--- src/rtl/mux_chan_scan_if.sv ---
// ============================================================================
//  Module   : mux_chan_scan_if
//  Brief    : Channel bank / consumer bundle for the scanning channel mux.
//  Revision : 1.0  initial release
// ============================================================================
`default_nettype none

interface mux_chan_scan_if #(
   parameter int N_CH = 16,
   parameter int W    = 8
);
   localparam int SEL_W = $clog2(N_CH);

   logic [N_CH*W-1:0] a;
   logic [SEL_W-1:0]  sel;
   logic              mode;
   logic [N_CH-1:0]   ch_en;
   logic              start;
   logic [W-1:0]      y;
   logic [SEL_W-1:0]  y_ch;
   logic              y_valid;
   logic              y_ready;
   logic              busy;

   // master: sample banks plus downstream consumer; slave: the mux itself
   modport master (
      output a, sel, mode, ch_en, start, y_ready,
      input  y, y_ch, y_valid, busy
   );

   modport slave (
      input  a, sel, mode, ch_en, start, y_ready,
      output y, y_ch, y_valid, busy
   );
endinterface

`default_nettype wire

--- src/rtl/mux_chan_scan.sv ---
// ============================================================================
//  Module   : mux_chan_scan
//  Brief    : Registered N-channel W-bit mux, valid/ready output, masked scan.
//  Revision : 1.0  initial release
// ============================================================================
`default_nettype none

module mux_chan_scan #(
   parameter int N_CH = 16,
   parameter int W    = 8
) (
   input wire logic         clk,
   input wire logic         rst_n,
   mux_chan_scan_if.slave   bus
);
   localparam int SEL_W = $clog2(N_CH);

   typedef enum logic [0:0] {
      IDLE = 1'b0,
      SCAN = 1'b1
   } state_t;

   state_t            r_state;
   state_t            w_state_nxt;
   logic [N_CH-1:0]   r_mask;
   logic [N_CH-1:0]   w_mask_nxt;
   logic [W-1:0]      r_y;
   logic [W-1:0]      w_y_nxt;
   logic [SEL_W-1:0]  r_y_ch;
   logic [SEL_W-1:0]  w_y_ch_nxt;
   logic              r_y_valid;
   logic              w_y_valid_nxt;

   logic [W-1:0]      w_ch_data [N_CH];
   logic [W-1:0]      w_sel_data;
   logic [W-1:0]      w_scan_data;
   logic [SEL_W-1:0]  w_low_idx;
   logic [N_CH-1:0]   w_mask_clr;
   logic              w_load_ok;

   for (genvar k = 0; k < N_CH; k++) begin : g_unpack
      assign w_ch_data[k] = bus.a[k*W +: W];
   end

   // Out-of-range selects (non power-of-two N_CH) fall through to zero
   always_comb begin
      w_sel_data = '0;
      for (int k = 0; k < N_CH; k++) begin
         if (bus.sel == SEL_W'(k)) begin
            w_sel_data = w_ch_data[k];
         end
      end
   end

   // Descending walk so the lowest set mask bit wins
   always_comb begin
      w_low_idx   = '0;
      w_scan_data = '0;
      for (int k = N_CH - 1; k >= 0; k--) begin
         if (r_mask[k]) begin
            w_low_idx   = SEL_W'(k);
            w_scan_data = w_ch_data[k];
         end
      end
   end

   assign w_mask_clr = r_mask & (r_mask - 1'b1);
   assign w_load_ok  = !r_y_valid || bus.y_ready;

   always_comb begin
      w_state_nxt   = r_state;
      w_mask_nxt    = r_mask;
      w_y_nxt       = r_y;
      w_y_ch_nxt    = r_y_ch;
      w_y_valid_nxt = r_y_valid;
      case (r_state)
         IDLE: begin
            if (!bus.mode) begin
               if (w_load_ok) begin
                  w_y_nxt       = w_sel_data;
                  w_y_ch_nxt    = bus.sel;
                  w_y_valid_nxt = 1'b1;
               end
            end else begin
               if (w_load_ok) begin
                  w_y_valid_nxt = 1'b0;
               end
               if (bus.start && (|bus.ch_en)) begin
                  w_mask_nxt  = bus.ch_en;
                  w_state_nxt = SCAN;
               end
            end
         end
         SCAN: begin
            // Mask only advances on a load, so stalls never skip a channel
            if (w_load_ok) begin
               w_y_nxt       = w_scan_data;
               w_y_ch_nxt    = w_low_idx;
               w_y_valid_nxt = 1'b1;
               w_mask_nxt    = w_mask_clr;
               if (w_mask_clr == '0) begin
                  w_state_nxt = IDLE;
               end
            end
         end
         default: w_state_nxt = IDLE;
      endcase
   end

   always_ff @(posedge clk or negedge rst_n) begin
      if (!rst_n) begin
         r_state   <= IDLE;
         r_mask    <= '0;
         r_y       <= '0;
         r_y_ch    <= '0;
         r_y_valid <= 1'b0;
      end else begin
         r_state   <= w_state_nxt;
         r_mask    <= w_mask_nxt;
         r_y       <= w_y_nxt;
         r_y_ch    <= w_y_ch_nxt;
         r_y_valid <= w_y_valid_nxt;
      end
   end

   assign bus.y       = r_y;
   assign bus.y_ch    = r_y_ch;
   assign bus.y_valid = r_y_valid;
   assign bus.busy    = (r_state == SCAN);

endmodule

`default_nettype wire

--- src/flat_wrapper.sv ---
// flat-port wrapper written by rule: the top's interface ports become plain ports
module mux_chan_scan_flat 
#(
   parameter int N_CH = 16,
   parameter int W    = 8
)
  (clk, rst_n, bus_a, bus_sel, bus_mode, bus_ch_en, bus_start, bus_y_ready, bus_y, bus_y_ch, bus_y_valid, bus_busy);
  mux_chan_scan_if #(.N_CH(N_CH), .W(W)) bus_i ();
  input wire logic clk;
  input wire logic rst_n;
  input wire logic [$bits(bus_i.a)-1:0] bus_a;
  input wire logic [$bits(bus_i.sel)-1:0] bus_sel;
  input wire logic [$bits(bus_i.mode)-1:0] bus_mode;
  input wire logic [$bits(bus_i.ch_en)-1:0] bus_ch_en;
  input wire logic [$bits(bus_i.start)-1:0] bus_start;
  input wire logic [$bits(bus_i.y_ready)-1:0] bus_y_ready;
  output wire logic [$bits(bus_i.y)-1:0] bus_y;
  output wire logic [$bits(bus_i.y_ch)-1:0] bus_y_ch;
  output wire logic [$bits(bus_i.y_valid)-1:0] bus_y_valid;
  output wire logic [$bits(bus_i.busy)-1:0] bus_busy;
  assign bus_i.a = bus_a;
  assign bus_i.sel = bus_sel;
  assign bus_i.mode = bus_mode;
  assign bus_i.ch_en = bus_ch_en;
  assign bus_i.start = bus_start;
  assign bus_i.y_ready = bus_y_ready;
  assign bus_y = bus_i.y;
  assign bus_y_ch = bus_i.y_ch;
  assign bus_y_valid = bus_i.y_valid;
  assign bus_busy = bus_i.busy;
  mux_chan_scan #(.N_CH(N_CH), .W(W)) u_core (.clk(clk), .rst_n(rst_n), .bus(bus_i));
endmodule
--- config.mk ---
export PLATFORM = ihp-sg13g2
export DESIGN_NAME = mux_chan_scan_flat
export DESIGN_NICKNAME = d
export VERILOG_FILES = /design/src/rtl/mux_chan_scan_if.sv /design/src/rtl/mux_chan_scan.sv /design/src/flat_wrapper.sv
export SDC_FILE = /design/constraint.sdc
export NUM_CORES = 1
export LEC_CHECK = 0
export BUFFER_PORTS_ARGS = -buffer_cell sg13g2_buf_2
export CORE_ASPECT_RATIO = 0.75
export CORE_MARGIN = 20
export CORE_UTILIZATION = 52
export DETAILED_ROUTE_END_ITERATION = 7
export PLACE_DENSITY_LB_ADDON = 0.1
export SETUP_SLACK_MARGIN = 0.1
export SLEW_MARGIN = 10
export SYNTH_ARGS = -nofsm -noshare
export SYNTH_HDL_FRONTEND = slang
export SYNTH_SLANG_ARGS = --single-unit
--- constraint.sdc ---
create_clock -name clk -period 1.8 [get_ports clk]
set_input_delay 0.09 -clock clk [delete_from_list [all_inputs] [get_ports clk]]
set_output_delay 0.09 -clock clk [all_outputs]
set_load 0.01 [all_outputs]
==> summary.txt, run 1 <==
Setup path
  – Cell mode on critical path: nor4_2
  – Delay-heaviest family, CP: simple AND/OR/NAND/NOR gates
  – R2R depth: 6
  – Reg-to-Reg Start: u_core.r_mask[6]$_DFFE_PN0P_
  – Crit path kind: reg2reg
  – Arrival @ worst endpoint: 1.66 ns
  – Critical path peak fanout: 8
  – R2R Setup Slk: 0.24 ns
  – Crit path largest cell delay: 0.37 ns
  – CP Launch Type: register
  – CP Capture Type: register
  – Crit path cell chain: nor4_2 -> nand4_1 -> a22oi_1 -> nand3b_1 -> nor4_2 -> a21oi_1
  – Slowest-stage cell, CP: nand4_1
  – Critical Path Stages: 6
  – R2R Path End: u_core.bus.busy$_DFF_PN0_
  – Critical Path Start: u_core.r_mask[6]$_DFFE_PN0P_
  – End of the critical path: u_core.bus.busy$_DFF_PN0_
  – CP required: around 1.9 ns
  – Worst path bufs/invs: 0

Yosys
  – Distinct cells, synth: 33
  – Post-Syn Nets: 776
  – Sequential area share after synthesis: 0.198
  – Commonest cells in the synthesized netlist: o21ai_1, nand2_1, a22oi_1
  – Post-synth top area cell: dfrbpq_1
  – Top cells by area, synth: dfrbpq_1, o21ai_1, a221oi_1, a22oi_1, mux2_1
  – Count leader, synth: o21ai_1
  – Seq cells post-synth: 30
  – Ys flop type: dfrbpq_1
  – Syn avg cell area: 11.9 um2
  – YS warnings: 1
  – Netlist Area Pre-Place: 7410 um2
  – Syn Inst Count: 623
  – Synth top area share: 0.198

Floorplanning
  – FP Rows: 26
  – Die area: between 20000 and 30000 um2
  – # IOs: roughly 170
  – CORE AREA: 13500 um2
  – Initial Util: 0.549
  – Tap Count: 0
  – Die W: about 180 um
  – Die H: 143 um

Power and ir drop
  – Peak supply drop: 15.7 mV
  – Comb power frac: 0.619
  – Switching power: 2.33 mW
  – Leak: approximately 330 nW
  – Switching portion of total power: 0.468
  – Sequential share of power: 0.305
  – Internal power: 2.65 mW
  – Pwr dens: 558 nW/um2
  – Clock power frac: 0.076

Timing
  – Fin. Hold Viols: 0
  – Worst hold slack: 0.0355 ns
  – Fmax: about 0.64 GHz
  – Final setup viols: 0
  – Max-slew violations: 0
  – Crit path time final: 1.56 ns
  – Max-fanout violation count: 0
  – Setup TNS: 0 ns
  – Worst-Margin Slew: roughly 0.44 ns
  – Unrepaired setup endpoints after global routing: no
  – Setup Skew: 0.00726 ns
  – Max-slew headroom: 0.824
  – Tcrit/Tclk final: 0.869

Global route
  – First-pass GRT wire length: 42.4 mm
  – Total gr overflow: 0
  – Initial antenna violation count: 0
  – Global-route usage over all layers: 0.152
  – Vias in the first global route: 6002
  – Pin count of the biggest net entering global routing: 9

Detailed routing
  – Routed wl Metal4: around 2.1 mm
  – Wire length on Metal2: about 12 mm
  – Final WL: roughly 29 mm
  – DRT iter0 DRCs: approximately 700
  – Vias/cell: 7.42
  – WL Metal3: between 10 and 15 mm
  – Total vias in the final route: 6006
  – DR WL/cell: 36.3 um
  – Post-DRT Antenna Nets: 0
  – DRT Pass-1 Iters: 5
  – DRC Markers: 0

Layout
  – ANT cells: 0
  – Share of cells above drive strength 1: 0.234
  – Layout area overhead: 20.3%
  – Nets: 962

CTS
  – CTS tree: done
  – CTS Hold Bufs: 0
  – Clk Latency, worst-skew pair: roughly 0.22 ns
  – CTS clk-pin slew, worst paths: roughly 0.04 ns
  – Clock Tree Root: buf_4
  – CTS HTree Levels: 3
  – Post_cts resized: 0
  – Worst-case clock buffer depth: 2
  – CTS Buf Count: 9
  – Postcts setup bufs: 0
  – CTS Sinks: 30

Placement
  – I/O Buffers: 166
  – GP Congestion: 0.619
  – Post-DP HPWL: 25.1 mm

Min path
  – Hold Path Stages: 3
  – Hold Crit Class: in2reg

Job
  – Max Cap Viol: 0

Run status
  – Outcome: finished clean
## sequential cells by signal (all words and copies together) (netlist names)
signal and flops:
u_core.bus.y_valid 1, u_core.bus.y_ch 4, u_core.r_mask 16, u_core.bus.y 8
u_core.bus.busy 1
## through the flow
stage / instance area, um2 / util / total power [mW] / cells / setup WS, ns
after detailed placement: 8780 / 0.651 / 4.43 / 798 / 0.300
final: 8920 / 0.661 / 4.97 / 809 / 0.236
after global placement: 8780 / 0.651 / 4.38 / 798 / 0.338
after floorplan: 7410 / - / 3.61 / 623 / 0.604
after global routing: 8920 / 0.661 / 5.21 / 809 / 0.147
after CTS: 8920 / 0.661 / 4.82 / 809 / 0.284
## layout make-up
| cell class | instances | area, um2 |
|---|---|---|
| multi-input cells | 504 | 5150 |
| clock buffers | 9 | 131 |
| fillers | 762 | 4570 |
| repair buffers | 229 | 1970 |
| flip-flops and latches | 30 | 1470 |
| clock inverters | 2 | 10.9 |
| inverters | 35 | 192 |
## logic make-up (layout without fill, tap and decap cells)
kind of cell | count (synthesis) | after routing | synth area share
AND/OR/NAND/NOR | 255 | 255 | 0.306
AO/OA/AOI/OAI | 223 | 223 | 0.322
buffers and inverters | 89 | 275 | 0.107
flip-flops | 30 | 30 | 0.198
multiplexers | 26 | 26 | 0.0663
## cells in the final DEF, fill, tap and decap left out, drive strengths merged
cell type and n:
and3 3, nand2b 11, inv 37, and2 10, nand4 7, nor2b 37
a221oi 45, buf 238, a22oi 49, mux4 1, dfrbpq 30, nor2 50
a21oi 37, nand3b 5, a21o 9, or3 6, nor3 11, nor4 12
nand2 57, mux2 25, nand3 37, or2 9, o21ai 83
## power groups by stage
stage	Sequential, mW	Combinational [mW]	Clock (mW)
final	1.52	3.08	0.378
after global routing	1.53	3.28	0.403
after CTS	1.51	2.93	0.378
after detailed placement	1.52	2.91	0
after global placement	1.51	2.87	0
after floorplan	1.43	2.18	0
## routing by layer
metal | share of wire | track usage
Metal2 | 0.40 | 0.320
Metal3 | 0.49 | 0.269
Metal4 | 0.073 | 0.00605
Metal5 | 0.041 | 0.0174
## how the worst min path moves through the flow
stage | startpoint | to | slack (ns)
after floorplan | rst_n | u_core.bus.busy$_DFF_PN0_ | 0.19
after global placement | bus_ch_en[0] | u_core.r_mask[0]$_DFFE_PN0P_ | 0.26
after detailed placement | bus_ch_en[12] | u_core.r_mask[12]$_DFFE_PN0P_ | 0.26
after CTS | bus_ch_en[2] | u_core.r_mask[2]$_DFFE_PN0P_ | 0.03
after global routing | bus_ch_en[12] | u_core.r_mask[12]$_DFFE_PN0P_ | 0.03
final | bus_ch_en[2] | u_core.r_mask[2]$_DFFE_PN0P_ | 0.04
## worst register-to-register path: stages, from the launching register on
cell      delay, ns
dfrbpq_1       0.25
nor4_2         0.30
nand4_1        0.37
a22oi_1        0.17
nand3b_1       0.15
nor4_2         0.11
a21oi_1        0.09
(Power assumes the default switching activity.)
==> run 2: changes to the inputs <==
CAP_MARGIN = 15   (was not set)
PLACE_DENSITY_LB_ADDON = 0.2   (was 0.1)
==> run 2 against run 1 <==
Against the previous run:
- via count decreased by 0.53%
- final cell count fell by 0.25%
- utilization fell by 0.11 points
- first-iteration DRC count up 1.0%
- hold slack got worse by 0.00088 ns
- critical endpoint unchanged
- largest cell class unchanged
- largest power group unchanged
- highest routed layer unchanged
==> summary.txt, run 2 (synthesis gave the netlist of run 1 again) <==
Run status
  – Outcome: finished clean

Floorplanning
  – Die W: 178 um (unchanged)
  – Tap Count: 0 (unchanged)
  – Die area: 25500 um2 (unchanged)
  – Die H: 143 um (unchanged)
  – FP Rows: 26 (unchanged)
  – Initial Util: 0.549 (unchanged)
  – CORE AREA: 13500 um2 (unchanged)
  – # IOs: 167 (unchanged)

Power and ir drop
  – Peak supply drop: 10.3 mV (-35%)
  – Switching portion of total power: 0.469 (+0.000849)
  – Leak: 331 nW (+0.66%)
  – Sequential share of power: 0.305 (about the same)
  – Pwr dens: 558 nW/um2 (+0.12%)
  – Comb power frac: 0.617 (-0.002)
  – Internal power: 2.64 mW (-0.20%)
  – Clock power frac: 0.078 (+0.002)
  – Switching power: 2.33 mW (+0.14%)

Layout
  – Layout area overhead: 20.1%
  – Commonest non-fill, non-tap cell in the layout: buf_2
  – ANT cells: 0 (unchanged)
  – Finished Layout Cells: 807 (-0.25%)
  – Nets: 960 (-0.21%)
  – Share of cells above drive strength 1: 0.234 (+0.000579)
  – Commonest cells after routing, fill and taps aside: buf_2, o21ai_1, buf_1
  – Largest Register: u_core.r_mask
  – Largest register FFs: 16 (unchanged)

Timing
  – Final setup viols: 0 (unchanged)
  – Fin. Hold Viols: 0 (unchanged)
  – Worst hold slack: 0.0346 ns (-0.000876 ns)
  – Crit path time final: 1.59 ns (+0.0291 ns)
  – Worst-Margin Slew: 0.509 ns (+0.0691 ns)
  – Max-fanout violation count: 0 (unchanged)
  – Max-slew headroom: 0.797 (-0.0276)
  – Unrepaired setup endpoints after global routing: no
  – Max-slew violations: 0 (unchanged)
  – Setup TNS: 0 ns (unchanged)
  – Setup Skew: 0.0131 ns (+0.00583 ns)
  – Fmax: 0.628 GHz (-1.8%)
  – Tcrit/Tclk final: 0.885 (+0.0161)

CTS
  – Clock Tree Root: buf_4
  – Post_cts resized: 0 (unchanged)
  – CTS Sinks: 30 (unchanged)
  – CTS tree: done
  – CTS clk-pin slew, worst paths: 0.04 ns (about the same)
  – Postcts setup bufs: 0 (unchanged)
  – Clk Latency, worst-skew pair: 0.23 ns (about the same)
  – CTS Hold Bufs: 0 (unchanged)
  – CTS HTree Levels: 3 (unchanged)
  – Worst-case clock buffer depth: 2 (unchanged)
  – CTS Buf Count: 9 (unchanged)

Min path
  – Hold Path Stages: 3 (unchanged)
  – Hold Crit Class: in2reg

Placement
  – GP Congestion: 0.685 (+11%)
  – Placed cell count: 796 (-0.25%)
  – Post-DP HPWL: 24.9 mm (-0.58%)
  – I/O Buffers: 166 (unchanged)

Global route
  – Pin count of the biggest net entering global routing: 9 (unchanged)
  – Initial antenna violation count: 0 (unchanged)
  – Global-route usage over all layers: 0.152 (-0.000197)
  – Total gr overflow: 0 (unchanged)
  – First-pass GRT wire length: 42.5 mm (about the same)
  – Vias in the first global route: 5948 (-0.90%)

Detailed routing
  – DRC Markers: 0 (unchanged)
  – Final WL: 29.1 mm (-0.71%)
  – WL Metal3: 14.7 mm (+1.9%)
  – Total vias in the final route: 5974 (-0.53%)
  – Vias/cell: 7.40 (-0.29%)
  – Post-DRT Antenna Nets: 0 (unchanged)
  – DRT Pass-1 Iters: 7 (+2)
  – Routed wl Metal4: 2.47 mm (+16%)
  – DRT iter0 DRCs: 704 (+1.0%)
  – DR WL/cell: 36.1 um (-0.46%)
  – Wire length on Metal2: 11.2 mm (-4.0%)

Setup path
  – R2R Setup Slk: 0.21 ns (-0.03 ns)
  – Arrival @ worst endpoint: 1.69 ns (+0.03 ns)
  – Critical path peak fanout: 8 (unchanged)
  – Crit path kind: reg2reg
  – CP Launch Type: register
  – R2R depth: 6 (unchanged)
  – CP Capture Type: register
  – CP required: 1.90 ns (about the same)

Job
  – Max Cap Viol: 0 (unchanged)
## run 2: cell type report
class / count / area, um2
clock buffers: 9 / 131
clock inverters: 2 / 10.9
fillers: 754 / 4590
inverters: 35 / 192
multi-input cells: 504 / 5150
flip-flops and latches: 30 / 1470
repair buffers: 227 / 1950
## run 2: layer usage
layer,vias to the layer above,track usage,share of wire
Metal1,2687,-,-
Metal3,497,0.281,0.50
Metal4,86,0.00367,0.085
Metal5,-,0.00932,0.029
Metal2,2704,0.317,0.38
## run 2: worst max-delay path, cell delays in order (launching register included)
cell and delay (ns):
dfrbpq_1 0.27, nor4_2 0.29, nand4_1 0.39, a22oi_1 0.18
nand3b_1 0.14, nor4_2 0.12, a21oi_1 0.09
## run 2: power groups by stage
| stage | sequential (mW) | clock [mW] | combinational [mW] |
|---|---|---|---|
| finish | 1.52 | 0.386 | 3.07 |
| floorplan | 1.43 | 0 | 2.18 |
| detailed placement | 1.52 | 0 | 2.90 |
| global route | 1.54 | 0.413 | 3.24 |
| CTS | 1.51 | 0.382 | 2.92 |
| global placement | 1.51 | 0 | 2.84 |
## run 2: path summary, 6_finish.rpt
check | endpoint | start
min in group asynchronous | u_core.r_mask[6]$_DFFE_PN0P_ | rst_n
min reg2reg | u_core.bus.y_ch[3]$_DFFE_PN0P_ | u_core.bus.y_ch[3]$_DFFE_PN0P_
max reg2reg | u_core.bus.busy$_DFF_PN0_ | u_core.r_mask[7]$_DFFE_PN0P_
max | u_core.bus.busy$_DFF_PN0_ | u_core.r_mask[7]$_DFFE_PN0P_
min | u_core.r_mask[5]$_DFFE_PN0P_ | bus_ch_en[5]
max in group asynchronous | u_core.bus.y[6]$_DFFE_PN0P_ | rst_n
## run 2: metrics by stage
stage | worst slack, ns | utilization | power, mW | instance area [um2]
finish | 0.207 | 0.660 | 4.97 | 8910
global route | 0.178 | 0.660 | 5.20 | 8910
CTS | 0.286 | 0.660 | 4.81 | 8910
detailed placement | 0.295 | 0.650 | 4.42 | 8760
global placement | 0.356 | 0.650 | 4.35 | 8760
floorplan | 0.604 | - | 3.61 | 7410
